<file path="config.mk">
export PLATFORM = ihp-sg13g2
export DESIGN_NAME = seq_divider
export DESIGN_NICKNAME = d
export VERILOG_FILES = /design/src/rtl/seq_divider.sv
export SDC_FILE = /design/constraint.sdc
export NUM_CORES = 1
export LEC_CHECK = 0
export BUFFER_PORTS_ARGS = -buffer_cell sg13g2_buf_2
export CAP_MARGIN = 10
export CORE_ASPECT_RATIO = 1.1
export CORE_MARGIN = 25
export CORE_UTILIZATION = 35
export CTS_CLUSTER_SIZE = 7
export DETAILED_ROUTE_END_ITERATION = 10
export GPL_TIMING_DRIVEN = 0
export PLACE_DENSITY_LB_ADDON = 0.2
export REMOVE_ABC_BUFFERS = 1
export SLEW_MARGIN = 10
export SYNTH_ARGS = -nofsm -noshare
export SYNTH_HDL_FRONTEND = slang
export SYNTH_SLANG_ARGS = --single-unit
</file>
<file path="constraint.sdc">
create_clock -name clk -period 1.2 [get_ports clk]
set_input_delay 0.06 -clock clk [delete_from_list [all_inputs] [get_ports clk]]
set_output_delay 0.06 -clock clk [all_outputs]
set_load 0.005 [all_outputs]
</file>
<file path="src/rtl/seq_divider.sv">
// Iterative unsigned restoring divider: one quotient bit per clock, start/busy/done handshake.
// Divide-by-zero completes in one cycle with an all-ones quotient and the dividend as remainder.
module seq_divider #(
  parameter int unsigned W = 4
) (
  input  logic         clk,
  input  logic         reset,
  input  logic         start,
  input  logic [W-1:0] dividend,
  input  logic [W-1:0] divisor,
  output logic         busy,
  output logic         done,
  output logic [W-1:0] quotient,
  output logic [W-1:0] remainder,
  output logic         div_by_zero
);

  localparam int unsigned CntW = (W > 1) ? $clog2(W) : 1;

  typedef enum logic [0:0] {StIdle, StCalc} state_e;

  state_e          state_q, state_d;
  logic [CntW-1:0] count_q, count_d;
  logic [W:0]      r_q, r_d;
  logic [W-1:0]    q_q, q_d;
  logic [W-1:0]    d_q, d_d;
  logic            done_q, done_d;
  logic [W-1:0]    quot_q, quot_d;
  logic [W-1:0]    rem_q, rem_d;
  logic            dbz_q, dbz_d;

  logic [W:0]      t;
  logic [W:0]      diff;
  logic            ge;

  always_comb begin
    state_d = state_q;
    count_d = count_q;
    r_d     = r_q;
    q_d     = q_q;
    d_d     = d_q;
    done_d  = 1'b0;
    quot_d  = quot_q;
    rem_d   = rem_q;
    dbz_d   = dbz_q;
    // Shift the next dividend bit into the partial remainder, then try subtracting.
    t       = {r_q[W-1:0], q_q[W-1]};
    ge      = (t >= {1'b0, d_q});
    diff    = t - {1'b0, d_q};

    unique case (state_q)
      StIdle: begin
        if (start) begin
          if (divisor != '0) begin
            d_d     = divisor;
            q_d     = dividend;
            r_d     = '0;
            count_d = CntW'(W - 1);
            state_d = StCalc;
          end else begin
            done_d = 1'b1;
            quot_d = '1;
            rem_d  = dividend;
            dbz_d  = 1'b1;
          end
        end
      end
      StCalc: begin
        r_d     = ge ? diff : t;
        q_d     = {q_q[W-2:0], ge};
        count_d = count_q - CntW'(1);
        if (count_q == '0) begin
          state_d = StIdle;
          done_d  = 1'b1;
          quot_d  = q_d;
          rem_d   = r_d[W-1:0];
          dbz_d   = 1'b0;
        end
      end
      default: state_d = StIdle;
    endcase
  end

  always_ff @(posedge clk or posedge reset) begin
    if (reset) begin
      state_q <= StIdle;
      count_q <= '0;
      r_q     <= '0;
      q_q     <= '0;
      d_q     <= '0;
      done_q  <= 1'b0;
      quot_q  <= '0;
      rem_q   <= '0;
      dbz_q   <= 1'b0;
    end else begin
      state_q <= state_d;
      count_q <= count_d;
      r_q     <= r_d;
      q_q     <= q_d;
      d_q     <= d_d;
      done_q  <= done_d;
      quot_q  <= quot_d;
      rem_q   <= rem_d;
      dbz_q   <= dbz_d;
    end
  end

  assign busy        = (state_q == StCalc);
  assign done        = done_q;
  assign quotient    = quot_q;
  assign remainder   = rem_q;
  assign div_by_zero = dbz_q;

endmodule

</file>
<file path="ihp-sg13g2_excerpts/config.mk">
# Some lines of ihp-sg13g2/config.mk
# The design's config.mk overrides what is set with ?=.
export DONT_USE_CELLS += \
sg13g2_lgcp_1 \
sg13g2_sighold \
sg13g2_slgcp_1 \
sg13g2_dfrbp_2
export IO_PLACER_V ?= Metal2
export IO_PLACER_H ?= Metal3
export MIN_ROUTING_LAYER    ?= Metal2
export MAX_ROUTING_LAYER    ?= Metal5
</file>
<file path="ihp-sg13g2_excerpts/tech.lef">
# Some lines of ihp-sg13g2/lef/sg13g2_tech.lef
LAYER Metal2
  TYPE ROUTING ;
  DIRECTION VERTICAL ;
  PITCH 0.48 ;
  WIDTH 0.20 ;
END Metal2
LAYER Metal3
  TYPE ROUTING ;
  DIRECTION HORIZONTAL ;
  PITCH 0.42 ;
  WIDTH 0.20 ;
END Metal3
LAYER Metal4
  TYPE ROUTING ;
  DIRECTION VERTICAL ;
  PITCH 0.48 ;
  WIDTH 0.20 ;
END Metal4
LAYER Metal5
  TYPE ROUTING ;
  DIRECTION HORIZONTAL ;
  PITCH 0.42 ;
  WIDTH 0.20 ;
END Metal5
# Some lines of ihp-sg13g2/lef/sg13g2_stdcell.lef
SITE CoreSite
  CLASS CORE ;
  SIZE 0.48 BY 3.78 ;
END CoreSite
</file>
<file path="ihp-sg13g2_excerpts/setRC.tcl">
# Some lines of ihp-sg13g2/setRC.tcl
# Resistance in kohm and capacitance in pF, per um of wire. Final timing uses extracted values instead.
set_layer_rc -layer Metal2 -resistance 2.53519E-03 -capacitance 1.69121E-04
set_layer_rc -layer Metal3 -resistance 1.54329E-03 -capacitance 1.82832E-04
set_layer_rc -layer Metal4 -resistance 6.31424E-04 -capacitance 1.66454E-04
set_layer_rc -layer Metal5 -resistance 6.84051E-04 -capacitance 8.57431E-05
set_wire_rc -signal -resistance 2.07259E-03 -capacitance 1.73072E-04
set_wire_rc -clock -resistance 2.48603E-03 -capacitance 1.44812E-04
</file>
<file path="ihp-sg13g2_excerpts/cells.lib">
/* Parts of the Liberty data used for synthesis and timing (excerpt, values as in the source). It
   holds, for a selection of cell families, the type with the most instances after synthesis (run
   1). Some cells of the worst setup path after layout (run 1) are included. Delay tables are given
   for some arcs of that path, cut to the rows and columns near its slews and loads. Where several
   tables fit an arc's edges, the slowest sets its delay; tables that set no delay on this path are
   left out. Further tables are examples, with their first few index points only. Other cells,
   attributes and tables are omitted. */
/* ihp-sg13g2/lib/sg13g2_stdcell_typ_1p20V_25C.lib */
library (sg13g2_stdcell_typ_1p20V_25C) {
  delay_model : table_lookup;
  capacitive_load_unit (1,pf);
  leakage_power_unit : "1pW";
  time_unit : "1ns";
  voltage_unit : "1V";
  nom_temperature : 25;
  nom_voltage : 1.2;
  operating_conditions (sg13g2_stdcell_typ_1p20V_25C) {
    process : 1;
    temperature : 25;
    voltage : 1.2;
  }
  power_lut_template (POWER_7x7ds1) {
    variable_1 : input_transition_time;
    variable_2 : total_output_net_capacitance;
  }
  lu_table_template (TIMING_DELAY_7x7ds1) {
    variable_1 : input_net_transition;
    variable_2 : total_output_net_capacitance;
  }
  power_lut_template (passive_POWER_7x1ds1) {
    variable_1 : input_transition_time;
  }
  cell (sg13g2_a21oi_2) {
    area : 14.5152;
    pin (Y) {
      direction : "output";
      function : "!((A1*A2)+B1)";
      timing () {
        related_pin : "A2";
        timing_sense : negative_unate;
        timing_type : combinational;
        cell_fall (TIMING_DELAY_7x7ds1) {
          index_1 ("0.0186, 0.0966, 0.174");
          index_2 ("0.001, 0.0468");
          values ( \
            "0.0407251, 0.137925", \
            "0.0687005, 0.175312", \
            "0.0866366, 0.20758" \
          );
        }
      }
    }
    pin (A1) {
      direction : "input";
      capacitance : 0.00581304;
    }
    pin (A2) {
      direction : "input";
      capacitance : 0.00608028;
    }
    pin (B1) {
      direction : "input";
      capacitance : 0.00564011;
    }
  }
  cell (sg13g2_a221oi_1) {
    area : 14.5152;
    pin (Y) {
      direction : "output";
      function : "!((A1*A2)+(B1*B2)+C1)";
      timing () {
        related_pin : "B2";
        timing_sense : negative_unate;
        timing_type : combinational;
        when : "(A1 * !A2 * B1 * !C1)";
        cell_rise (TIMING_DELAY_7x7ds1) {
          index_1 ("0.0186, 0.0966, 0.174");
          index_2 ("0.001, 0.0234, 0.039");
          values ( \
            "0.107336, 0.3069, 0.444153", \
            "0.136267, 0.33759, 0.475176", \
            "0.157489, 0.364341, 0.502094" \
          );
        }
      }
    }
    pin (A1) {
      direction : "input";
      capacitance : 0.00296655;
    }
    pin (A2) {
      direction : "input";
      capacitance : 0.00300247;
    }
    pin (B1) {
      direction : "input";
      capacitance : 0.00292453;
    }
    pin (B2) {
      direction : "input";
      capacitance : 0.00302059;
    }
    pin (C1) {
      direction : "input";
      capacitance : 0.0028559;
    }
  }
  cell (sg13g2_buf_1) {
    area : 7.2576;
    pin (X) {
      direction : "output";
      function : "A";
      timing () {
        related_pin : "A";
        timing_sense : positive_unate;
        timing_type : combinational;
        cell_rise (TIMING_DELAY_7x7ds1) {
          index_1 ("0.0966, 0.174");
          index_2 ("0.001, 0.0234");
          values ( \
            "0.0829743, 0.149228", \
            "0.103788, 0.170779" \
          );
        }
      }
    }
    pin (A) {
      direction : "input";
      capacitance : 0.00226339;
    }
  }
  cell (sg13g2_dfrbpq_1) {
    area : 48.9888;
    cell_leakage_power : 510.516;
    pin (Q) {
      direction : "output";
      function : "IQ";
    }
    pin (CLK) {
      direction : "input";
      capacitance : 0.00276968;
      internal_power () {
        rise_power (passive_POWER_7x1ds1) {
          index_1 ("0.0186, 0.0966, 0.174");
          values ( \
            "0.0110468, 0.0106605, 0.0106869" \
          );
        }
      }
    }
    pin (D) {
      direction : "input";
      capacitance : 0.00141962;
    }
    pin (RESET_B) {
      direction : "input";
      capacitance : 0.00508666;
    }
    ff (IQ,IQN) {
      clear : "RESET_B'";
      clocked_on : "CLK";
      next_state : "D";
    }
  }
  cell (sg13g2_dfrbpq_2) {
    area : 50.8032;
    pin (Q) {
      direction : "output";
      function : "IQ";
      timing () {
        related_pin : "CLK";
        timing_sense : non_unate;
        timing_type : rising_edge;
        cell_fall (TIMING_DELAY_7x7ds1) {
          index_1 ("0.0186, 0.0966");
          index_2 ("0.001, 0.0468");
          values ( \
            "0.166796, 0.229169", \
            "0.204373, 0.266674" \
          );
        }
      }
    }
    pin (CLK) {
      direction : "input";
      capacitance : 0.00277906;
    }
    pin (D) {
      direction : "input";
      capacitance : 0.00142328;
    }
    pin (RESET_B) {
      direction : "input";
      capacitance : 0.00513072;
    }
    ff (IQ,IQN) {
      clear : "RESET_B'";
      clocked_on : "CLK";
      next_state : "D";
    }
  }
  cell (sg13g2_nand2_1) {
    area : 7.2576;
    cell_leakage_power : 81.2456;
    pin (Y) {
      direction : "output";
      function : "!(A*B)";
    }
    pin (A) {
      direction : "input";
      capacitance : 0.00288593;
    }
    pin (B) {
      direction : "input";
      capacitance : 0.00297812;
    }
  }
  cell (sg13g2_nand2b_2) {
    area : 14.5152;
    pin (Y) {
      direction : "output";
      function : "!(!A_N*B)";
      timing () {
        related_pin : "A_N";
        timing_sense : positive_unate;
        timing_type : combinational;
        cell_fall (TIMING_DELAY_7x7ds1) {
          index_1 ("0.0186, 0.0966, 0.174");
          index_2 ("0.001, 0.0468");
          values ( \
            "0.0842136, 0.188233", \
            "0.122387, 0.226631", \
            "0.148539, 0.254066" \
          );
        }
      }
    }
    pin (A_N) {
      direction : "input";
      capacitance : 0.00219968;
    }
    pin (B) {
      direction : "input";
      capacitance : 0.00561566;
    }
  }
  cell (sg13g2_nor2_1) {
    area : 7.2576;
    cell_leakage_power : 82.9235;
    pin (Y) {
      direction : "output";
      function : "!(A+B)";
      internal_power () {
        related_pin : "B";
        rise_power (POWER_7x7ds1) {
          index_1 ("0.0186, 0.0966, 0.174");
          index_2 ("0.001, 0.0234");
          values ( \
            "0.00214703, 0.00254861", \
            "0.00206685, 0.00230515", \
            "0.00221496, 0.00228389" \
          );
        }
      }
    }
    pin (A) {
      direction : "input";
      capacitance : 0.00304068;
    }
    pin (B) {
      direction : "input";
      capacitance : 0.00291906;
    }
  }
  cell (sg13g2_o21ai_1) {
    area : 9.072;
    cell_leakage_power : 126.64;
    pin (Y) {
      direction : "output";
      function : "!((A1+A2)*B1)";
      timing () {
        related_pin : "A2";
        timing_sense : negative_unate;
        timing_type : combinational;
        cell_rise (TIMING_DELAY_7x7ds1) {
          index_1 ("0.0186, 0.0966");
          index_2 ("0.001, 0.0234");
          values ( \
            "0.0584838, 0.216364", \
            "0.0878974, 0.251992" \
          );
        }
      }
    }
    pin (A1) {
      direction : "input";
      capacitance : 0.00337155;
    }
    pin (A2) {
      direction : "input";
      capacitance : 0.0033406;
    }
    pin (B1) {
      direction : "input";
      capacitance : 0.00320963;
    }
  }
  cell (sg13g2_xor2_1) {
    area : 14.5152;
    pin (X) {
      direction : "output";
      function : "(A^B)";
      timing () {
        related_pin : "B";
        timing_sense : positive_unate;
        timing_type : combinational;
        when : "!A";
        cell_rise (TIMING_DELAY_7x7ds1) {
          index_1 ("0.0966, 0.174, 0.3294");
          index_2 ("0.001, 0.0234, 0.039");
          values ( \
            "0.106176, 0.236836, 0.326459", \
            "0.127468, 0.258204, 0.347816", \
            "0.158904, 0.289961, 0.379787" \
          );
        }
      }
    }
    pin (A) {
      direction : "input";
      capacitance : 0.00574527;
    }
    pin (B) {
      direction : "input";
      capacitance : 0.00513561;
    }
  }
}
</file>
# Word-level counts from Yosys, hierarchy flattened
# Cells that the tools add are included.
[word_totals] reg_bits=25 inputBits=11 out_inout_bits=11
[classes] reduce_logical=5 n_addsub=2 eq_ne=4 muxes=30 bitwise=1 magnitude_cmp=1
[ops] cell="$mux W4" n=11
[ops] cell="$pmux W4 S2" n=4
[ops] cell="$mux W1" n=9
[ops] cell="$ne A2 B2 Y1 const B" n=3
[ops] cell="$pmux W1 S2" n=3
[ops] cell="$reduce_and A3 Y1" n=2
[ops] cell="$ge A5 B4 Y1" n=1
[ops] cell="$mux W2" n=2
[ops] cell="$pmux W2 S2" n=1
[ops] cell="$reduce_bool A4 Y1" n=1
[ops] cell="$sub A4 B4 Y4" n=1
[ops] cell="$logic_not A2 Y1" n=1
[ops] cell="$ne A2 B1 Y1 const B" n=1
[ops] cell="$reduce_and A2 Y1" n=1
[ops] cell="$sub A2 B1 Y2 const B" n=1
[ops] cell="$not A1 Y1" n=1

# Longest topological paths before layout
# Gate-level depths: netlist (run 1).
[logic_depth] word_depth=4 ltp_mapped=7

# Worst setup path after synthesis (run 1)
# No wires, ideal clock.
[synth_timing] path_type="reg-to-reg" start="reg q_q[3]" end="reg rem_q[0] (netlist: remainder[0])" required_time_ps=1067 path_slack_ps=132 stages_incl_launch_ff=7 setup_time_ps=133 arrival_ps=935 path_cell_list="dfrbpq_1 > nand2b_2 > a221oi_1 > a21oi_2 > o21ai_1 > or4_1 > nand4_1"
[synth_via] elab_chain_cells=4 elab_cells_between_ends=5 classes_between="1 x add/sub; 1 x order compare; 3 x mux"
[synth_rtl] element="start, declared" line="25" rtl="logic [W-1:0] q_q, q_d;"
[synth_rtl] element="start signal, assigned" line="99" rtl="q_q <= q_d;"
[synth_rtl] element="$sub A4 B4 Y4 / $ge A5 B4 Y1 (equally long branches)" line="49, 48"
[synth_rtl] element="$mux W4 (*)" line="69" rtl="r_d = ge ? diff : t;"
[synth_rtl] element="$mux W4 (*)" line="72" rtl="if (count_q == '0) begin"
[synth_rtl] element="$pmux W4 S2 (*)" line="51" rtl="unique case (state_q)"
[synth_rtl] element="end signal, assigned" line="103" rtl="rem_q <= rem_d;"
[synth_rtl] element="end, declared" line="29" rtl="logic [W-1:0] rem_q, rem_d;"
# Mark *: on every way between the ends. The rest lies on a longest branch, timed or not. The select of a mux whose other input is x is not followed.
# A chain may end at the register's enable or synchronous reset.

# Worst setup path in the final report (run 1)
[layout_timing] start="reg q_q[3]" end="reg r_q[1]"
[layout_via] elab_chain_cells=3 elab_cells_between_ends=4 classes_between="1 x add/sub; 1 x order compare; 2 x mux"
[layout_rtl] element="$sub A4 B4 Y4 / $ge A5 B4 Y1 (equally long branches)" line="49, 48"
[layout_rtl] element="$mux W4 (*)" line="69"
[layout_rtl] element="$pmux W4 S2 (*)" line="51"
[layout_rtl] element="end signal, assigned" line="98" rtl="r_q <= r_d;"
[layout_rtl] element="end, declared" line="24" rtl="logic [W:0] r_q, r_d;"
# Mark *: on every way between the ends. The rest lies on a longest branch, timed or not.

# Use of the excerpt's cells after synthesis (run 1)
[synth_cells_by_type] lib_cell="dfrbpq_1" n=25 total_area_um2=1224.7
[synth_cells_by_type] lib_cell="nor2_1" n=19 total_area_um2=137.9
[synth_cells_by_type] lib_cell="nand2_1" n=13 total_area_um2=94.3
[synth_cells_by_type] lib_cell="o21ai_1" n=11 total_area_um2=99.8
[synth_cells_by_type] lib_cell="a221oi_1" n=2 total_area_um2=29.0
[synth_cells_by_type] lib_cell="xor2_1" n=2 total_area_um2=29.0
[synth_cells_by_type] lib_cell="a21oi_2" n=1 total_area_um2=14.5
[synth_cells_by_type] lib_cell="nand2b_2" n=1 total_area_um2=14.5
[synth_cells_by_type] lib_cell="buf_1" n=1 total_area_um2=7.3
[synth_cells_by_type] lib_cell="other types (19)" n=61 total_area_um2=675.0
[synth_cells_by_type] lib_cell="total" n=136 total_area_um2=2326.1

# Worst setup path after layout (run 1), arc by arc
# With extracted wires. A load is pins plus wire; the timer also models wire resistance, so a delay can differ from the table's value at that load.
[layout_launch] path_type="reg-to-reg" launch_clock_arrival_ns=0.1938
[layout_path_arcs] lib_cell="dfrbpq_2" arc="CLK->Q" edges="rise->fall" wire_delay_in_ns=0.0000 input_transition_ns=0.0516 fanout=3 load_cap_pF=0.0131 arc_delay_ns=0.1991 out_arrival_ns=0.3930
[layout_path_arcs] lib_cell="nand2b_2" arc="A_N->Y" edges="fall->fall" wire_delay_in_ns=0.0001 input_transition_ns=0.0333 fanout=2 load_cap_pF=0.0087 arc_delay_ns=0.1090 out_arrival_ns=0.5020
[layout_path_arcs] lib_cell="a221oi_1" arc="B2->Y" edges="fall->rise" wire_delay_in_ns=0.0001 input_transition_ns=0.0491 fanout=1 load_cap_pF=0.0088 arc_delay_ns=0.1881 out_arrival_ns=0.6902
[layout_path_arcs] lib_cell="a21oi_2" arc="A2->Y" edges="rise->fall" wire_delay_in_ns=0.0001 input_transition_ns=0.1729 fanout=4 load_cap_pF=0.0156 arc_delay_ns=0.1247 out_arrival_ns=0.8150
[layout_path_arcs] lib_cell="o21ai_1" arc="A2->Y" edges="fall->rise" wire_delay_in_ns=0.0002 input_transition_ns=0.0775 fanout=1 load_cap_pF=0.0065 arc_delay_ns=0.1204 out_arrival_ns=0.9356
[layout_path_arcs] lib_cell="xor2_1" arc="B->X" edges="rise->rise" wire_delay_in_ns=0.0000 input_transition_ns=0.1033 fanout=2 load_cap_pF=0.0122 arc_delay_ns=0.1732 out_arrival_ns=1.1088
[layout_path_arcs] lib_cell="buf_1" arc="A->X" edges="rise->rise" wire_delay_in_ns=0.0001 input_transition_ns=0.1264 fanout=1 load_cap_pF=0.0051 arc_delay_ns=0.1030 out_arrival_ns=1.2120
[layout_path_arcs] lib_cell="o21ai_1" arc="A2->Y" edges="rise->fall" wire_delay_in_ns=0.0000 input_transition_ns=0.0339 fanout=1 load_cap_pF=0.0032 arc_delay_ns=0.0535 out_arrival_ns=1.2656
[layout_capture] arrival_ns=1.2656 required_time_ns=1.2775 path_slack_ns=0.0119

==> results.yml, run 1 <==
timing:
  relSlewSlack_pct: 89.1
  max_freq_mhz: 842
  grt_setup_unrepaired: "yes"
  finalHoldViolations: 0
  holdWs_ps: 32.6
  post-route-period-util_pct: 99.0
  worstMarginPinSlew_ps: 272
  setup_viol: 0
  finClkSkew_ps: 7.14
  drv_fanout: 0
  period_needed_ps: 1190
  finalMaxSlewViolations: 0
placement:
  hpwl_um: 3430
  gp_congestion: 0.492
  numPortBuffers: 21
worst_setup_path:
  reg2regPathDepth: 7
  critical_path_depth: 7
  cp.arrival_ps: 1270
  crit_fanout: 4
  cpPeakStageDelay_ps: 200
  cpMaxStageDelayCell: "dfrbpq_2"
  r2r_start: "q_q[3]"
  reg2reg_to: "r_q[1]"
  ff2ff_setup_slack_ps: 10
  cp_data_required_time_ps: 1280
  crit_path_frequent_cell: "o21ai_1"
  cp-end-kind: "flip-flop"
  cp-endpoint: "r_q[1]"
  crit_family: "compound AO/OA/AOI/OAI gates"
  critPathKind: "flip-flop to flip-flop"
  worstPathCellList: "nand2b_2 -> a221oi_1 -> a21oi_2 -> o21ai_1 -> xor2_1 -> buf_1 -> o21ai_1"
  start_kind: "flip-flop"
  startpoint: "q_q[3]"
  critPathBufInv: 1
synthesis:
  yosys_warnings: 1
  ys_ff_latch: 25
  yosysSeqAreaShare_pct: 52.7
  avgSynthCellArea_um2: 17.1
  synth_mux_area_share_pct: 7.88
  netlist_instances: 136
  synth.cell_area_um2: 2330
  yosys.area_share.simple_pct: 23.6
  synth_xor_xnor_area_share_pct: 2.50
  synth_cell_types: 28
  synth_comb_area_leader: "simple AND/OR/NAND/NOR gates"
  synth-compound-area-share_pct: 9.98
die:
  die_height_um: 136
  die_x_um: 128
  nWellTaps: 0
  dieArea_um2: 17300
  initial_core_util_pct: 36.2
  pin_count: 22
  row_count: 22
  coreArea_um2: 6430
outcome:
  status: "finished, final reports clean"
clock_tree:
  cts_tree: "done"
  insertion_delay_ps: 190
  cts_buffers: 5
  root_buffer: "buf_4"
  clock_sink_count: 25
  cts_max_level: 2
  clockBufferDepth: 2
  clk_pin_slew_worst_paths_ps: 50
final_layout:
  layout_common_cells: "24 x buf_2, 23 x dfrbpq_1, 19 x nor2_1, 14 x buf_1, 13 x nand2_1"
  post-route-util_pct: 42.9
  syn_to_final_growth_pct: 18.6
  antennaDiodeCount: 0
  seq_area_um2: 1230
  multi_input_area_um2: 1030
  mostFrequentLayoutCell: "buf_2"
  drive_gt1_share_pct: 24.3
  fin_nets: 191
  fillers: 411
drt:
  wl_per_cell_um: 24.7
  drt_iter0_markers: 105
  drtPass1Iterations: 4
  via_per_inst: 6.00
  via_count: 1086
  drc: 0
  detail_route.wirelength_um: 4470
  ant_nets: 0
power_and_ir_drop:
  p_per_area_nw_per_um2: 1280
  p_leak_uw: 0.241
  ir_drop_mv: 7.63
min_path:
  worstHoldPathType: "input port to flip-flop"
grt:
  grt_start_max_net_pins: 9
  gr-usage-all-layers_pct: 3.80
  grt_overflow: 0
  antenna_found_initial: 0
  grt_pass1_vias: 1170
  grt_pass1_wl_um: 7170
job:
  timing.max_cap.violations: 0
layer usage:
metal   track usage (%)  wire length (um)
Metal2             9.38              2310
Metal4            0.110                88
Metal5                0                 0
Metal3             6.11              2070
area by class of cell:
class | instances | area share [%]
inverter | 7 | 1.84
sequential | 25 | 44.5
multi-input combinational | 100 | 37.2
clock buffer | 5 | 2.63
clock inverter | 3 | 0.592
timing repair buffer | 41 | 13.2
cells in the mapped netlist:
| cell | number | area share [%] |
|---|---|---|
| nor2b_1 | 3 | 1.2 |
| nand4_1 | 3 | 1.4 |
| and2_1 | 2 | 0.78 |
| inv_1 | 6 | 1.4 |
| xnor2_1 | 2 | 1.2 |
| nor3_1 | 2 | 0.78 |
| nand2_2 | 1 | 0.47 |
| a21oi_2 | 1 | 0.62 |
| or2_2 | 1 | 0.47 |
| dfrbpq_1 | 25 | 53 |
| mux2_1 | 9 | 7.0 |
| nor4_2 | 1 | 0.94 |
| a21o_1 | 2 | 1.1 |
| nand2_1 | 13 | 4.1 |
| or4_1 | 1 | 0.62 |
| o21ai_1 | 11 | 4.3 |
| buf_2 | 3 | 1.2 |
| nand3b_1 | 1 | 0.55 |
| a21oi_1 | 7 | 2.7 |
| nand2b_1 | 4 | 1.6 |
| a221oi_1 | 2 | 1.2 |
| nand2b_2 | 1 | 0.62 |
| inv_4 | 1 | 0.47 |
| nor2_1 | 19 | 5.9 |
| nand3_1 | 11 | 4.3 |
| xor2_1 | 2 | 1.2 |
| mux2_2 | 1 | 0.86 |
| buf_1 | 1 | 0.31 |
power breakdown:
| part | switching [uW] | internal, uW |
|---|---|---|
| combinational | 664 | 670 |
| clock | 183 | 162 |
| sequential | 185 | 1670 |
timing repair:
item                                    in CTS  in global routing
pin swaps                                    7                  7
endpoints found under the setup margin      11                  6
hold buffers                                 0                  0
setup buffers                                7                  5
gates resized for setup                      8                  5
metrics by stage:
| step | total power, uW | setup slack, ps | std cells | TNS (ps) | instance area (um2) |
|---|---|---|---|---|---|
| 2_1_floorplan | 2650 | 30.9 | 132 | 0 | 2290 |
| 3_3_place_gp | 2990 | -343 | 153 | -2320 | 2480 |
| 3_5_place_dp | 3070 | -558 | 164 | -3080 | 2560 |
| 4_1_cts | 3490 | 9.25 | 177 | 0 | 2710 |
| 5_1_grt | 3790 | -88.7 | 181 | -221 | 2760 |
| 6_report | 3540 | 11.9 | 181 | 0 | 2760 |
logic make-up after synthesis:
| logic type | after synthesis |
|---|---|
| AOI/OAI and AO/OA | 23 |
| xor gates and xnor gates | 4 |
| buffers and inverters | 11 |
| DFF | 25 |
| muxes | 10 |
| and+or+nand+nor | 63 |
how the worst min path moves through the flow:
| stage | from | to | slack (ps) | cells after the start |
|---|---|---|---|---|
| after floorplan | divisor[1] | d_q[1] | 160 | 2 |
| after global placement | divisor[2] | d_q[2] | 230 | 3 |
| after detailed placement | divisor[2] | d_q[2] | 240 | 3 |
| after CTS | divisor[2] | d_q[2] | 30 | 3 |
| after global routing | divisor[2] | d_q[2] | 30 | 3 |
| final | divisor[2] | d_q[2] | 30 | 3 |
flip-flops by register name, indices dropped and copies added, names as in the netlist:
signal	flops
quotient	4
div_by_zero	1
remainder	4
r_q	4
busy	1
count_q	2
q_q	4
done	1
d_q	4
worst register-to-register path, stage delays in order (launching register included):
cell and delay (ps):
dfrbpq_2 200, nand2b_2 110, a221oi_1 190, a21oi_2 120, o21ai_1 120, xor2_1 170, buf_1 100, o21ai_1 50
Note: power is estimated with default switching activity, not from simulation.
==> run 2, diff against run 1 <==
--- a/config.mk
+++ b/config.mk
@@ -5,6 +5,7 @@
 export SDC_FILE = /design/constraint.sdc
 export NUM_CORES = 1
 export LEC_CHECK = 0
+export ABC_AREA = 1
 export BUFFER_PORTS_ARGS = -buffer_cell sg13g2_buf_2
 export CAP_MARGIN = 10
 export CORE_ASPECT_RATIO = 1.1
==> results.yml, run 2 <==
timing:
  drv_fanout: 0
  grt_setup_unrepaired: "yes"
  max_freq_mhz: 896
  post-route-period-util_pct: 93.0
  finalMaxSlewViolations: 0
  period_needed_ps: 1120
  holdWs_ps: 30.1
  setup-tns-final_ps: 0
  finalWorstSetupSlack_ps: 84.4
  worstMarginPinSlew_ps: 240
  finClkSkew_ps: 4.92
  setup_viol: 0
  finalHoldViolations: 0
  relSlewSlack_pct: 90.4
synthesis:
  yosysMostFrequentCell: "dfrbpq_1"
  ys_top_cells_by_count: "25 x dfrbpq_1, 18 x nand2_1, 12 x inv_1, 12 x nor2_1, 11 x o21ai_1"
  yosysTopAreaCell: "dfrbpq_1"
  synth_cell_types: 25
  ys_ff_latch: 25
  avgSynthCellArea_um2: 16.7
  synth.cell_area_um2: 2290
  yosys_warnings: 1
  yosysTopAreaCellShare_pct: 53.6
  yosysSeqAreaShare_pct: 53.6
  synth_flop_cell: "dfrbpq_1"
  yosys-top-cells-area: "dfrbpq_1 54%, nand2_1 5.7%, nand2_2 4.8%"
  netlist_instances: 137
power_and_ir_drop:
  p_sw_share_pct: 31.4
  p_per_area_nw_per_um2: 1360
  p_total_uw: 3560
  pwr-share-clk_pct: 9.7
  p_sw_uw: 1120
  seqPwrFrac_pct: 52.8
  p_leak_uw: 0.241
  combPwrFrac_pct: 37.5
  ir_drop_mv: 10.3
  internal-power_uw: 2450
drt:
  via_count: 975
  drt_iter0_markers: 40
  ant_nets: 0
  drtPass1Iterations: 3
  drc: 0
  detail_route.wirelength_um: 4090
  via_per_inst: 5.57
  wl_metal3_um: 1870
  wl_metal4_um: 15
  wl_metal2_um: 2200
  wl_per_cell_um: 23.4
grt:
  grt_pass1_vias: 1007
  grt_overflow: 0
  gr-usage-all-layers_pct: 3.46
  grt_pass1_wl_um: 6280
  antenna_found_initial: 0
  grt_start_max_net_pins: 9
worst_setup_path:
  critPathKind: "flip-flop to flip-flop"
  crit_fanout: 4
  reg2reg_to: "remainder[2]"
  r2r_start: "q_q[3]"
  crit_family: "simple AND/OR/NAND/NOR gates"
  cpPeakStageDelay_ps: 220
  worstPathCellList: "nor2_2 -> o21ai_1 -> nand2_2 -> nand2_2 -> nand2_2 -> a21oi_1 -> nand2_1 -> nand2_2 -> inv_2 -> a21oi_2"
  cp-end-kind: "flip-flop"
  reg2regPathDepth: 10
  crit_path_frequent_cell: "nand2_2"
  ff2ff_setup_slack_ps: 80
  cp_data_required_time_ps: 1280
  cp.arrival_ps: 1190
  critPathBufInv: 1
  cpMaxStageDelayCell: "dfrbpq_1"
  start_kind: "flip-flop"
die:
  coreArea_um2: 6350
  nWellTaps: 0
  initial_core_util_pct: 36.0
  pin_count: 22
  row_count: 22
  dieArea_um2: 17100
  die_height_um: 135
  die_x_um: 127
min_path:
  hp-start: "divisor[2]"
  hold_depth: 3
  worstHoldPathType: "input port to flip-flop"
  min_to: "d_q[2]"
final_layout:
  fin_nets: 185
  fillers: 414
  drive_gt1_share_pct: 36.0
  antennaDiodeCount: 0
  mostFrequentLayoutCell: "buf_2"
  layout_common_cells: "23 x buf_2, 22 x dfrbpq_1, 18 x nand2_1, 15 x inv_1"
  syn_to_final_growth_pct: 14.9
  stdcell_count: 175
clock_tree:
  hold_buffers: 0
  root_buffer: "buf_4"
  clockBufferDepth: 2
  cts_buffers: 5
  cts_max_level: 2
  clk_pin_slew_worst_paths_ps: 50
  insertion_delay_ps: 200
  cts_tree: "done"
  clock_sink_count: 25
placement:
  numPortBuffers: 21
  hpwl_um: 3250
  pre_cts_ws_ps: -57.3
  gp_congestion: 0.482
  placedCellCount: 164
job:
  timing.max_cap.violations: 0
outcome:
  status: "finished, final reports clean"
==> run 2: cell count changes in the layout (fill, tap and decap cells not counted), moves of 6 or more <==
| cell | change |
|---|---|
| nand2_2 | +9 |
| mux2_1 | -9 |
| nor2_2 | +7 |
| inv_1 | +8 |
| nor2_1 | -8 |
| nand3_1 | -6 |
==> run 2: layer usage <==
metal   vias up  global-route usage, %  share of wire (%)
Metal5        -                      0                  0
Metal4        0                      0               0.37
Metal3        2                   5.60                 46
Metal2      435                   8.60                 54
Metal1      538                      -                  -
==> run 2: final cells by class <==
cell class	count	area (um2)	share of cell area, %
inverter	20	142	5.39
clock inverter	3	16.3	0.622
timing repair buffer	32	274	10.4
clock buffer	5	72.6	2.76
sequential	25	1230	46.8
multi-input combinational	90	893	34.0
==> run 2: worst reg2reg max path: stages (launching register included) <==
cell	delay, ps
dfrbpq_1	220
nor2_2	60
o21ai_1	160
nand2_2	90
nand2_2	40
nand2_2	70
a21oi_1	140
nand2_1	90
nand2_2	60
inv_2	30
a21oi_2	50
==> run 2: worst max path at each step <==
stage | from | endpoint | depth (start not counted)
4_1_cts | busy | remainder[3] | 8
6_report | q_q[3] | remainder[2] | 10
2_1_floorplan | d_q[0] | remainder[1] | 12
3_3_place_gp | busy | remainder[3] | 6
5_1_grt | q_q[3] | remainder[2] | 10
3_5_place_dp | busy | remainder[3] | 8
==> run 2: logic make-up after synthesis <==
logic type,count (synthesis),synth area share [%]
buf+inv,22,7.54
simple gates,58,23.2
xor+xnor,4,2.54
compound gates,28,13.2
flops,25,53.6
==> run 2: through the flow <==
stage | util (%) | cell area [um2]
2_1_floorplan | - | 2260
3_3_place_gp | 38.5 | 2450
3_5_place_dp | 39.5 | 2500
4_1_cts | 41.0 | 2600
5_1_grt | 41.4 | 2630
6_report | 41.4 | 2630
==> run 2: timing repair <==
action                     in CTS  in global routing
setup endpoints to repair       5                  8
gates resized for setup         1                  5
pin swaps                       1                  1
setup buffers                   1                  2
==> run 2: power by group through the flow <==
| stage | Combinational, uW | Sequential, uW | Clock, uW |
|---|---|---|---|
| floorplan | 926 | 1870 | 0 |
| global placement | 1250 | 1900 | 0 |
| detailed placement | 1310 | 1890 | 0 |
| CTS | 1330 | 1880 | 356 |
| global route | 1520 | 1920 | 393 |
| finish | 1340 | 1880 | 347 |
